===== src/rtl/db4_interp.sv =====
// DB4 polyphase 2x interpolating synthesis stage: each accepted sample yields an
// even-branch output followed by an odd-branch output, using shift-add coefficients.
module db4_interp #(
    parameter int IN_W  = 9,
    parameter int OUT_W = 9,
    parameter int ACC_W = 18,
    parameter int SHIFT = 8
) (
    input  logic                    clk,
    input  logic                    reset,
    input  logic                    clear,
    input  logic signed [IN_W-1:0]  in_data,
    input  logic                    in_valid,
    output logic                    in_ready,
    output logic signed [OUT_W-1:0] out_data,
    output logic                    out_valid,
    input  logic                    out_ready,
    output logic signed [ACC_W-1:0] acc_dbg
);

    typedef enum logic [1:0] {IDLE, EVEN, ODD} state_t;

    localparam logic signed [ACC_W-1:0] SAT_MAX = ACC_W'((64'sd1 <<< (OUT_W-1)) - 64'sd1);
    localparam logic signed [ACC_W-1:0] SAT_MIN = ~SAT_MAX;

    state_t state, state_nxt;
    logic signed [IN_W-1:0]  x_cur, x_prev;
    logic signed [ACC_W-1:0] acc_e_new, acc_o;
    logic                    load_in, load_odd;

    function automatic logic signed [ACC_W-1:0] sx(input logic signed [IN_W-1:0] v);
        return {{(ACC_W-IN_W){v[IN_W-1]}}, v};
    endfunction

    // Coefficients decomposed as 124=128-4, 57=64-8+1, 214=256-32-8-2, 33=32+1.
    function automatic logic signed [ACC_W-1:0] mul124(input logic signed [ACC_W-1:0] v);
        return (v <<< 7) - (v <<< 2);
    endfunction

    function automatic logic signed [ACC_W-1:0] mul57(input logic signed [ACC_W-1:0] v);
        return (v <<< 6) - (v <<< 3) + v;
    endfunction

    function automatic logic signed [ACC_W-1:0] mul214(input logic signed [ACC_W-1:0] v);
        return (v <<< 8) - (v <<< 5) - (v <<< 3) - (v <<< 1);
    endfunction

    function automatic logic signed [ACC_W-1:0] mul33(input logic signed [ACC_W-1:0] v);
        return (v <<< 5) + v;
    endfunction

    function automatic logic signed [OUT_W-1:0] sat(input logic signed [ACC_W-1:0] a);
        logic signed [ACC_W-1:0] s;
        s = a >>> SHIFT;
        if (s > SAT_MAX)      return SAT_MAX[OUT_W-1:0];
        else if (s < SAT_MIN) return SAT_MIN[OUT_W-1:0];
        else                  return s[OUT_W-1:0];
    endfunction

    // Even branch sees the incoming sample as x[n] and the held x_cur as x[n-1].
    assign acc_e_new = mul124(sx(in_data)) + mul57(sx(x_cur));
    assign acc_o     = mul214(sx(x_cur)) - mul33(sx(x_prev));
    assign out_valid = (state != IDLE);

    always_comb begin
        state_nxt = state;
        in_ready  = 1'b0;
        load_in   = 1'b0;
        load_odd  = 1'b0;
        case (state)
            IDLE: begin
                in_ready = 1'b1;
                if (in_valid) begin
                    load_in   = 1'b1;
                    state_nxt = EVEN;
                end
            end
            EVEN: begin
                if (out_ready) begin
                    load_odd  = 1'b1;
                    state_nxt = ODD;
                end
            end
            ODD: begin
                in_ready = out_ready;
                if (out_ready) begin
                    if (in_valid) begin
                        load_in   = 1'b1;
                        state_nxt = EVEN;
                    end else begin
                        state_nxt = IDLE;
                    end
                end
            end
            default: state_nxt = IDLE;
        endcase
        if (clear) begin
            in_ready  = 1'b0;
            load_in   = 1'b0;
            load_odd  = 1'b0;
            state_nxt = IDLE;
        end
    end

    always_ff @(posedge clk or posedge reset) begin
        if (reset) begin
            state    <= IDLE;
            x_cur    <= '0;
            x_prev   <= '0;
            out_data <= '0;
            acc_dbg  <= '0;
        end else if (clear) begin
            state    <= IDLE;
            x_cur    <= '0;
            x_prev   <= '0;
            out_data <= '0;
            acc_dbg  <= '0;
        end else begin
            state <= state_nxt;
            if (load_in) begin
                x_prev   <= x_cur;
                x_cur    <= in_data;
                out_data <= sat(acc_e_new);
                acc_dbg  <= acc_e_new;
            end else if (load_odd) begin
                out_data <= sat(acc_o);
                acc_dbg  <= acc_o;
            end
        end
    end

endmodule


===== config.mk =====
export PLATFORM = ihp-sg13g2
export DESIGN_NAME = db4_interp
export DESIGN_NICKNAME = d
export VERILOG_FILES = /design/src/rtl/db4_interp.sv
export SDC_FILE = /design/constraint.sdc
export NUM_CORES = 1
export LEC_CHECK = 0
export ABC_AREA = 0
export BUFFER_PORTS_ARGS = -buffer_cell sg13g2_buf_4
export CAP_MARGIN = 5
export CORE_AREA = 18 18 177 196
export DETAILED_ROUTE_END_ITERATION = 8
export DIE_AREA = 0 0 195 214
export SLEW_MARGIN = 20
export SYNTH_ARGS = -nofsm -noshare
export SYNTH_HDL_FRONTEND = slang
export SYNTH_SLANG_ARGS = --single-unit
export TNS_END_PERCENT = 5

===== constraint.sdc =====
create_clock -name clk -period 2.62 [get_ports clk]
set_clock_uncertainty 0.1 [all_clocks]
set_input_delay 0.262 -clock clk [delete_from_list [all_inputs] [get_ports clk]]
set_output_delay 0.262 -clock clk [all_outputs]
set_load 0.05 [all_outputs]

==> reports/qor.csv, run 1 <==
stage,metric,value,unit
finish,antenna cells,0,
timing,max-fanout violation count,0,
pwr,pwr dens,295,mW/mm²
floorplanning,core box area,0.0275,mm²
outcome,outcome,completed,
floorplanning,die width,195,µm
critical_path,Worst Path Max Fanout,5,
detailed_routing,Via-to-Cell Ratio,6.34,
floorplanning,Tap Count,0,
critical_path,WP data arrival,2.46,ns
yosys,ys flop type,dfrbpq_1,
place,PortBufs,42,
yosys,Syn Inst Count,957,
floorplanning,Initial Util,39.6,%
clocking,root buf cell,buf_8,
min_path,Hold Crit Class,input port to register,
clocking,CTS tree,built,
yosys,largest family of logic cells by synthesized area,simple AND/OR/NAND/NOR gates,
timing,# setup viols final,0,
critical_path,Worst Path Buf+Inv,1,
critical_path,required time of the critical path,2.57,ns
timing,setup TNS,0,ns
yosys,post-synthesis mux area share,1.83,%
clocking,clk slew on worst S/H paths,0.03,ns
yosys,Synth top cells by count,"xnor2_1, o21ai_1, a21oi_1, nand2_1",
clocking,Hold Buf Count CTS,0,
grt,first-pass GRT wire length,40600,µm
yosys,post-synthesis compound-gate area fraction,27.7,%
critical_path,max incr delay on CP,0.23,ns
pwr,Clk pwr share,12.0,%
detailed_routing,WL/cell,24.0,µm
finish,final net count,1096,
grt,vias in the first global route,6496,
clocking,Num CTS Buffers,9,
yosys,"area leader, netlist",dfrbpq_1,
timing,Final Slew Violations,0,
yosys,Yosys cell types,30,
timing,fin crit share,95.8,%
finish,area of the multi-input gates,0.00819,mm²
timing,worst hold slack,0.146,ns
yosys,synth top area cells,"dfrbpq_1, xnor2_1, o21ai_1, a21oi_1, nand2_1",
yosys,syn avg cell area,11.4,µm²
finish,"Area growth, synth to finish",13.0,%
floorplanning,full die area,0.0417,mm²
detailed_routing,drt pass-1 iters,5,
timing,Slew headroom,81.5,%
timing,RSZ-0062 raised after global routing,true,
timing,fmax,0.398,GHz
clocking,H-tree level count,3,
yosys,Ys Warns,1,
yosys,Syn Nets,971,
timing,Fin. Hold Viols,0,
detailed_routing,First DRT Iteration DRCs,345,
yosys,post-synthesis sequential area ratio,16.6,%
critical_path,critical setup path kind,register to register,
detailed_routing,Post-DRT Antenna Nets,0,
place,Final HPWL DP,21300,µm
finish,proportion of layout cells with a drive suffix above 1,8.40,%
detailed_routing,DR vias,6867,
grt,Total Routing Usage GR,8.14,%
critical_path,cell family with the largest share of critical-path delay,compound AO/OA/AOI/OAI gates,
pwr,leak pwr,1.00,µW
pwr,worst vdd ir,9.34,mV
yosys,most frequent cell after synthesis,xnor2_1,
finish,Reg area,0.00183,mm²
floorplanning,Die Y,214,µm
yosys,simple-gate share of the synthesized area,28.1,%
finish,Final Core Density,44.8,%
clocking,TritonCTS sink count,37,
pwr,Switching Share,42.8,%
detailed_routing,DRC viols,0,
finish,Fillers,1776,
grt,initial antenna violation count,0,
yosys,post-synthesis register bit count,37,
timing,min Tclk post-route,2.51,ns
timing,Worst Tran Pin Value,0.464,ns
floorplanning,Top Ports,43,
grt,grt ovf,0,
detailed_routing,Routed WL,26000,µm
pwr,Net Sw Power,1560,µW
pwr,sequential power share,26.7,%
clocking,CTS Buffer Depth,2,
floorplanning,Core Rows,46,
yosys,post-synth top area share,16.6,%
clocking,worst skew pair latency,0.17,ns
critical_path,endpoint class of the critical path,register,
pwr,Logic pwr share,61.4,%
critical_path,worst-path cell chain,xnor2_1 -> buf_1 -> xnor2_1 -> a21oi_1 -> o21ai_1 -> a22oi_1 -> or2_1 -> and2_1 -> o21ai_1 -> a22oi_1 -> a21o_1 -> a221oi_1 -> mux2_1 -> nand3_1,
job,Max Cap Viol,0,
critical_path,Crit-path slowest cell,dfrbpq_1,
grt,largest net degree at the start of global routing,9,
place,routability cong.,0.495,
yosys,xor-xnor portion of the synthesized cell area,17.2,%
critical_path,crit path launch type,register,
yosys,Post-Synthesis Cell Area,0.0109,mm²
pwr,P_int,2080,µW
registers in the layout, indices dropped and copies added, names as in the netlist:
name and flops:
out_data 3, x_prev 9, x_cur 9, acc_dbg 14, state 2
worst paths after layout:
path                                   startpoint                       to  slack (ns)  depth (start not counted)
setup / recovery            x_prev[4]$_DFFE_PP0P_  acc_dbg[14]$_DFFE_PP0P_        0.11                         14
hold / removal                              clear     state[1]$_DFFE_PP0P_        0.15                          2
setup reg to reg            x_prev[4]$_DFFE_PP0P_  acc_dbg[14]$_DFFE_PP0P_        0.11                         14
hold reg to reg            acc_dbg[5]$_DFFE_PP0P_   acc_dbg[5]$_DFFE_PP0P_        0.19                          2
max in group asynchronous                   reset    x_prev[2]$_DFFE_PP0P_        1.45                          5
min in group asynchronous                   reset  acc_dbg[11]$_DFFE_PP0P_        0.21                          2
logic make-up (layout without fill, tap and decap cells):
group,after synthesis,count (layout)
flip-flops,37,37
XOR/XNOR,129,129
AO/OA/AOI/OAI,295,295
buffers and inverters,127,253
multiplexers,11,11
AND/OR/NAND/NOR,358,358
what timing repair did:
action | 4_1_cts | 5_1_grt
resized for setup | 0 | 21
setup endpoints to repair | 0 | 7
endpoints found under the hold margin | 0 | 0
setup buffers | 0 | 22
stage by stage:
step	setup WS, ns	cells	total power, µW	area (µm²)
2_1_floorplan	0.259	957	2540	10900
3_3_place_gp	0.0521	1049	3120	11900
3_5_place_dp	0.0197	1049	3140	11900
4_1_cts	0.00563	1061	3580	12100
5_1_grt	-0.0484	1083	3870	12300
6_report	0.110	1083	3640	12300
layout by cell type, fill, tap and decap left out:
master | synthesis | final
xor2_1 | 21 | 21
a21o_1 | 41 | 41
and2_1 | 28 | 28
inv_2 | 0 | 2
dfrbpq_2 | 0 | 7
buf_2 | 11 | 19
or2_1 | 18 | 18
nand2_2 | 0 | 1
nand3b_1 | 7 | 7
nor3_1 | 34 | 32
a21oi_2 | 1 | 2
buf_8 | 4 | 12
nand3_1 | 33 | 33
buf_4 | 0 | 44
buf_1 | 78 | 141
a22oi_1 | 25 | 25
and4_1 | 3 | 3
a21oi_1 | 96 | 95
nand2_1 | 96 | 95
inv_1 | 34 | 35
nor3_2 | 1 | 3
or4_1 | 3 | 3
xnor2_1 | 108 | 108
mux2_1 | 11 | 11
nand2b_1 | 21 | 21
nor2_2 | 0 | 1
nor4_1 | 6 | 6
nand4_1 | 7 | 7
and3_1 | 5 | 5
or3_1 | 7 | 7
nor2_1 | 78 | 77
a221oi_1 | 27 | 27
dfrbpq_1 | 37 | 30
o21ai_1 | 105 | 105
nor2b_1 | 11 | 11
cell type report:
cell class,instances,share of cell area [%]
Sequential cell,37,14.8
Clock buffer,9,1.72
Timing Repair Buffer,207,15.4
Clock inverter,3,0.132
Multi-Input combinational cell,793,66.4
Inverter,34,1.53
metal layers:
layer   wire length (µm)  up-vias  GRT usage (%)
Metal1                 -     3577              -
Metal2             13300     3097           20.6
Metal3             11600      191           13.0
Metal4              1050        2              0
Metal5                15        -              0
power groups by stage:
stage	Clock, µW	Sequential (µW)	Combinational, µW
final	435	970	2230
after global routing	462	982	2430
after CTS	439	971	2170
after detailed placement	0	977	2160
after global placement	0	973	2150
after floorplan	0	1080	1470
No activity file was read; power rests on OpenSTA's default activity.
==> run 2, diff against run 1 <==
- ABC_AREA: 0 -> 1
- CORE_AREA: 18 18 177 196 -> 18 18 156 172
- DIE_AREA: 0 0 195 214 -> 0 0 174 190
==> reports/qor.csv, run 2 <==
stage,metric,value,unit,change
critical_path,Crit-path slowest cell,dfrbpq_2,,
pwr,P_int,2170,µW,+4.3%
clocking,CTS tree,built,,
grt,first-pass GRT wire length,25800,µm,-36%
job,Max Cap Viol,0,,unchanged
detailed_routing,DR vias,4417,,-36%
grt,largest net degree at the start of global routing,9,,unchanged
critical_path,Worst Path Max Fanout,7,,+2
pwr,sequential power share,25.8,%,-0.9 points
critical_path,WP data arrival,2.38,ns,-0.08 ns
outcome,outcome,completed,,
clocking,clk slew on worst S/H paths,0.03,ns,about the same
detailed_routing,DRC viols,0,,unchanged
timing,Fin. Hold Viols,0,,unchanged
critical_path,max incr delay on CP,0.22,ns,about the same
clocking,TritonCTS sink count,37,,unchanged
grt,Global Route Metal3 Usage,10.8,%,-2.2 points
clocking,worst skew pair latency,0.17,ns,about the same
finish,proportion of layout cells with a drive suffix above 1,13.1,%,+4.7 points
finish,max FFs per register,14,,unchanged
floorplanning,Initial Util,39.3,%,-0.38 points
finish,"Area growth, synth to finish",13.3,%,
grt,vias in the first global route,4297,,-34%
clocking,Num CTS Buffers,9,,unchanged
pwr,pwr dens,409,mW/mm²,+39%
grt,Total Routing Usage GR,6.70,%,-1.4 points
floorplanning,Die Y,190,µm,-11%
timing,Slew headroom,90.1,%,+8.6 points
pwr,leak pwr,0.754,µW,-25%
yosys,post-synth top area share,22.2,%,+5.6 points
grt,Metal4 Track Usage GR,0,%,unchanged
critical_path,critical setup path kind,register to register,,
yosys,post-synthesis register bit count,37,,unchanged
yosys,Syn Nets,729,,-25%
detailed_routing,Post-DRT Antenna Nets,0,,unchanged
finish,most frequent cells in the layout,"nand2_1, xnor2_1, nor2_1",,
floorplanning,Top Ports,43,,unchanged
clocking,Hold Buf Count CTS,0,,unchanged
finish,antenna cells,0,,unchanged
floorplanning,Core Rows,40,,-13%
critical_path,Worst Path Buf+Inv,3,,+2
finish,"commonest non-fill, non-tap cell in the layout",nand2_1,,
finish,Fillers,1382,,-22%
timing,fmax,0.413,GHz,+3.5%
timing,max-fanout violation count,0,,unchanged
critical_path,cell family with the largest share of critical-path delay,simple AND/OR/NAND/NOR gates,,
critical_path,CP dominant cell by count,nand2_2,,
floorplanning,core box area,0.0208,mm²,-24%
yosys,post-synthesis sequential area ratio,22.2,%,+5.6 points
critical_path,crit path from,x_cur[0]$_DFFE_PP0P_,,
critical_path,"reg-to-reg slack, setup",0.20,ns,+0.09 ns
critical_path,required time of the critical path,2.58,ns,about the same
detailed_routing,Routed WL,16200,µm,-37%
min_path,Hold Crit Class,input port to register,,
pwr,Switching Share,42.7,%,-0.088 points
grt,Metal2 usage in global routing,16.7,%,-3.8 points
critical_path,crit path to,acc_dbg[16]$_DFFE_PP0P_,,
finish,final instance area,0.00927,mm²,-25%
detailed_routing,First DRT Iteration DRCs,194,,-44%
detailed_routing,WL/cell,20.3,µm,-15%
floorplanning,full die area,0.0331,mm²,-21%
place,PortBufs,42,,unchanged
clocking,root buf cell,buf_8,,
timing,min Tclk post-route,2.42,ns,-0.0860 ns
finish,final net count,813,,-26%
timing,fin crit share,92.5,%,-3.3 points
finish,area of the multi-input gates,0.00574,mm²,-30%
yosys,synth top area cells,"dfrbpq_1, xnor2_1, nand2_1, a21oi_1, nor2_1",,
pwr,worst vdd ir,13.8,mV,+47%
floorplanning,die width,174,µm,-11%
grt,GR peak layer,Metal2,,
timing,Final Slew Violations,0,,unchanged
critical_path,crit path launch type,register,,
critical_path,reg2reg end,acc_dbg[16]$_DFFE_PP0P_,,
critical_path,Worst Reg2Reg Path Length in Cells,27,,+13
place,placed cell area,0.00881,mm²,-26%
timing,RSZ-0062 raised after global routing,true,,
pwr,Net Sw Power,1620,µW,+3.9%
pwr,total power,3790,µW,+4.1%
critical_path,Critical R2R Launch,x_cur[0]$_DFFE_PP0P_,,
clocking,H-tree level count,3,,unchanged
critical_path,WP depth,27,,+13
detailed_routing,drt pass-1 iters,4,,-1
timing,Worst Tran Pin Value,0.248,ns,-0.216 ns
finish,"Most flops, register",acc_dbg,,
yosys,Yosys cell types,26,,-13%
place,routability cong.,0.510,,+3.1%
pwr,Clk pwr share,11.4,%,-0.6 points
critical_path,endpoint class of the critical path,register,,
place,Final HPWL DP,13500,µm,-37%
yosys,Synth top cells by count,"nand2_1, xnor2_1, nor2_1",,
yosys,syn avg cell area,11.4,µm²,+0.26%
timing,# setup viols final,0,,unchanged
yosys,Ys Warns,1,,unchanged
yosys,Syn Inst Count,715,,-25%
floorplanning,Tap Count,0,,unchanged
grt,initial antenna violation count,0,,unchanged
clocking,CTS Buffer Depth,2,,unchanged
finish,Reg area,0.00183,mm²,unchanged
yosys,most frequent cell after synthesis,nand2_1,,
grt,grt ovf,0,,unchanged
yosys,"area leader, netlist",dfrbpq_1,,
pwr,Logic pwr share,62.9,%,+1.5 points
finish,biggest regs,"acc_dbg x14, x_cur x9, x_prev x9",,
detailed_routing,Via-to-Cell Ratio,5.52,,-13%
yosys,Post-Synthesis Cell Area,0.00818,mm²,-25%
timing,setup TNS,0,ns,unchanged
yosys,ys flop type,dfrbpq_1,,
[run 2: changes by cell type in the layout (fill, tap and decap cells not counted), sizes merged, moves of 27 or more]
cell	previous run	this run
a221oi	27	0
buf	216	115
a21oi	97	66
nor3	35	6
inv	37	66
o21ai	105	44
nand2	96	154
a21o	41	6
[run 2: logic make-up (layout without fill, tap and decap cells)]
kind of cell              count (synthesis)  in the layout  synth area share (%)
xor gates and xnor gates                127            127                  22.5
buffers and inverters                    96            181                  8.59
DFF                                      37             37                  22.2
AOI/OAI and AO/OA                       124            124                  14.2
and+or+nand+nor                         331            331                  32.5
[run 2: worst min-delay path by stage]
stage                            from                endpoint  slack (ns)  depth (start not counted)
4_1_cts                    in_data[8]    x_cur[8]$_DFFE_PP0P_        0.16                          3
3_5_place_dp   acc_dbg[7]$_DFFE_PP0P_  acc_dbg[7]$_DFFE_PP0P_        0.19                          2
5_1_grt                    in_data[8]    x_cur[8]$_DFFE_PP0P_        0.17                          3
3_3_place_gp   acc_dbg[7]$_DFFE_PP0P_  acc_dbg[7]$_DFFE_PP0P_        0.18                          2
2_1_floorplan   x_prev[4]$_DFFE_PP0P_   x_prev[4]$_DFFE_PP0P_        0.20                          2
6_report                   in_data[8]    x_cur[8]$_DFFE_PP0P_        0.17                          3
[run 2: power by group through the flow]
stage	Clock (µW)	Combinational [µW]	Sequential [µW]
finish	430	2380	976
global route	462	2630	989
global placement	0	2240	980
CTS	439	2260	977
floorplan	0	1690	1090
detailed placement	0	2260	982
[run 2: per-layer routing]
layer	share of wire, %	wire, µm	vias to the layer above
Metal3	45	7230	59
Metal2	53	8610	1902
Metal5	0	0	-
Metal4	2.5	403	0
Metal1	-	-	2456
[run 2: layout make-up]
class	count	share of cell area, %
Multi-Input combinational cell	582	61.9
Sequential cell	37	19.7
Timing Repair Buffer	106	12.2
Inverter	63	3.76
Clock buffer	9	2.29
Clock inverter	3	0.176
[run 2: timing repair]
item,CTS,global route
setup buffers,0,18
resized for setup,0,28
setup endpoints to repair,0,6
[run 2: worst register-to-register path, stage by stage, from the launching register on]
cell and delay, ns:
dfrbpq_2 0.22, buf_8 0.10, xor2_1 0.14, inv_1 0.07, nand2_1 0.06, nand4_1 0.12
inv_2 0.06, o21ai_1 0.08, o21ai_1 0.10, a21oi_2 0.11, o21ai_1 0.16, nand2_2 0.08
nand2_2 0.05, nand2_2 0.06, nand2_2 0.04, nand2_2 0.06, nand2_2 0.04, nand2_2 0.07
nand3_1 0.07, nand3_1 0.12, nand2_2 0.06, nand2_2 0.06, nand2_2 0.04, nand3_1 0.07
nand2_1 0.05, nand2_2 0.05, nand2_2 0.04, nand2_2 0.04
[run 2: per-stage QoR]
step / utilization (%) / setup slack, ns / hold WS [ns] / std cells
3_3_place_gp: 42.3 / 0.114 / 0.184 / 770
3_5_place_dp: 42.3 / 0.0790 / 0.185 / 770
4_1_cts: 43.4 / 0.0633 / 0.158 / 782
2_1_floorplan: - / 0.357 / 0.199 / 715
5_1_grt: 44.5 / -0.0388 / 0.166 / 800
6_report: 44.5 / 0.196 / 0.168 / 800
==> run 3, diff against run 2 <==
- CELL_PAD_IN_SITES_DETAIL_PLACEMENT: unset -> 1
- CELL_PAD_IN_SITES_GLOBAL_PLACEMENT: unset -> 2
- CORE_AREA: 18 18 156 172 -> 18 18 161 178
- DIE_AREA: 0 0 174 190 -> 0 0 179 196
- PLACE_DENSITY_LB_ADDON: unset -> 0.1
==> reports/qor.csv, run 3 (same netlist as run 2, synthesis figures left out) <==
stage,metric,value,unit,change
timing,min Tclk post-route,2.76,ns,+0.341 ns
place,PortBufs,42,,unchanged
min_path,worst hold path startpoint,in_data[8],,
grt,largest net degree at the start of global routing,9,,unchanged
grt,Total Routing Usage GR,7.82,%,+1.1 points
critical_path,critical setup path kind,register to register,,
finish,biggest regs,"acc_dbg x14, x_cur x9, x_prev x9",,
floorplanning,Top Ports,43,,unchanged
critical_path,endpoint class of the critical path,register,,
clocking,H-tree level count,3,,unchanged
timing,RSZ-0062 raised after global routing,true,,
clocking,Hold Buf Count CTS,0,,unchanged
finish,"Area growth, synth to finish",19.9,%,
critical_path,Worst Path Max Fanout,8,,+1
finish,final net count,877,,+7.9%
outcome,outcome,finished with violations,,
detailed_routing,DR vias,4804,,+8.8%
floorplanning,Die Y,196,µm,+3.2%
finish,Final Core Density,43.3,%,-1.2 points
clocking,TritonCTS sink count,37,,unchanged
timing,Fin. Hold Viols,0,,unchanged
finish,max FFs per register,14,,unchanged
detailed_routing,Via-to-Cell Ratio,5.56,,+0.71%
finish,most frequent cells in the layout,"nand2_1, buf_1, xnor2_1",,
clocking,worst skew pair latency,0.17,ns,about the same
clocking,CTS Buffer Depth,2,,unchanged
floorplanning,full die area,0.0351,mm²,+6.1%
timing,Final Slew Violations,0,,unchanged
floorplanning,Tap Count,0,,unchanged
critical_path,Worst Reg2Reg Path Length in Cells,26,,-3.7%
min_path,Hold Crit Depth,3,,unchanged
clocking,clk slew on worst S/H paths,0.03,ns,about the same
min_path,Hold Crit Class,input port to register,,
detailed_routing,drt pass-1 iters,4,,unchanged
grt,initial antenna violation count,0,,unchanged
job,Max Cap Viol,0,,unchanged
finish,proportion of layout cells with a drive suffix above 1,14.5,%,+1.3 points
critical_path,crit path from,x_cur[1]$_DFFE_PP0P_,,
place,Final HPWL DP,16500,µm,+23%
grt,first-pass GRT wire length,31700,µm,+23%
timing,# setup viols final,4,,+4
floorplanning,die width,179,µm,+2.9%
timing,fin crit share,106,%,+13 points
pwr,leak pwr,0.758,µW,+0.45%
clocking,root buf cell,buf_8,,
grt,vias in the first global route,4847,,+13%
pwr,pwr dens,404,mW/mm²,-1.0%
timing,Worst Tran Pin Value,0.417,ns,+0.169 ns
detailed_routing,First DRT Iteration DRCs,261,,+35%
clocking,CTS tree,built,,
detailed_routing,Routed WL,21300,µm,+31%
finish,antenna cells,0,,unchanged
finish,Fillers,1790,,+30%
timing,setup TNS,-0.182,ns,-0.182 ns
critical_path,required time of the critical path,2.56,ns,-0.02 ns
floorplanning,Initial Util,36.1,%,-3.1 points
floorplanning,Core Rows,42,,+5.0%
place,routability cong.,0.459,,-10%
clocking,Num CTS Buffers,9,,unchanged
timing,Slew headroom,83.4,%,-6.7 points
timing,max-fanout violation count,0,,unchanged
timing,fmax,0.362,GHz,-12%
pwr,worst vdd ir,7.00,mV,-49%
critical_path,crit path launch type,register,,
finish,"commonest non-fill, non-tap cell in the layout",nand2_1,,
critical_path,WP data arrival,2.71,ns,+0.33 ns
timing,worst setup margin,-0.145,ns,-0.341 ns
critical_path,Critical R2R Launch,x_cur[1]$_DFFE_PP0P_,,
floorplanning,core box area,0.0226,mm²,+8.7%
finish,"Most flops, register",acc_dbg,,
pwr,total power,3960,µW,+4.7%
outcome,failing checks,negative setup slack,,
detailed_routing,Post-DRT Antenna Nets,0,,unchanged
detailed_routing,WL/cell,24.7,µm,+22%
detailed_routing,DRC viols,0,,unchanged
grt,grt ovf,0,,unchanged
[run 3: cell count changes in the layout (fill, tap and decap cells not counted), sizes merged]
cell / previous run / this run
buf: 115 / 179
[run 3: metrics by stage]
stage / area (µm²) / cells / hold slack, ns / worst slack [ns]
after floorplan: 8180 / 715 / 0.199 / 0.357
after global placement: 8830 / 777 / 0.188 / 0.0157
after detailed placement: 8830 / 777 / 0.193 / -0.0652
after CTS: 9150 / 801 / 0.163 / 0.0383
after global routing: 9800 / 864 / 0.179 / -0.304
final: 9800 / 864 / 0.173 / -0.145
[run 3: layer usage]
layer   track usage [%]  vias up  wire (µm)
Metal5                0        -          0
Metal1                -     2576          -
Metal2             20.8     2157      12800
Metal3             11.4       71       8050
Metal4                0        0        460
[run 3: layout make-up]
cell class                 count  area (µm²)  area share (%)
timing repair buffer         170        1610            16.5
inverter                      63         352            3.59
clock inverter                 3        16.3           0.167
sequential                    37        1830            18.6
clock buffer                   9         212            2.17
multi-input combinational    582        5780            59.0
[run 3: power breakdown]
| group | total [µW] | switching (µW) | internal [µW] |
|---|---|---|---|
| registers | 978 | 62.5 | 916 |
| logic | 2560 | 1520 | 1040 |
| clock network | 428 | 171 | 256 |
| total | 3960 | 1750 | 2210 |
[run 3: worst paths after layout]
| kind | end | slack [ns] |
|---|---|---|
| setup / recovery | acc_dbg[4]$_DFFE_PP0P_ | -0.14 |
| hold / removal | x_cur[8]$_DFFE_PP0P_ | 0.17 |
| setup reg to reg | acc_dbg[4]$_DFFE_PP0P_ | -0.14 |
| hold reg to reg | acc_dbg[5]$_DFFE_PP0P_ | 0.20 |
| max in group asynchronous | x_prev[5]$_DFFE_PP0P_ | 1.54 |
| min in group asynchronous | acc_dbg[2]$_DFFE_PP0P_ | 0.33 |
[run 3: worst max-delay path: stages, from the launching register on]
cell      delay (ns)
dfrbpq_2        0.24
buf_1           0.09
buf_1           0.07
xor2_1          0.11
nor3_1          0.10
nand2b_1        0.11
nand2_2         0.07
o21ai_1         0.17
buf_1           0.11
buf_1           0.08
buf_1           0.08
buf_1           0.08
buf_1           0.07
buf_1           0.08
buf_1           0.08
buf_1           0.07
buf_1           0.06
buf_1           0.07
buf_1           0.08
buf_1           0.09
buf_1           0.08
buf_1           0.07
buf_1           0.06
buf_1           0.07
xnor2_1         0.09
o21ai_1         0.15
o21ai_1         0.09
[run 3: timing repair]
action	CTS	global route
setup buffers	12	65
resized for setup	4	46
pin swaps	1	42
endpoints found under the setup margin	3	7
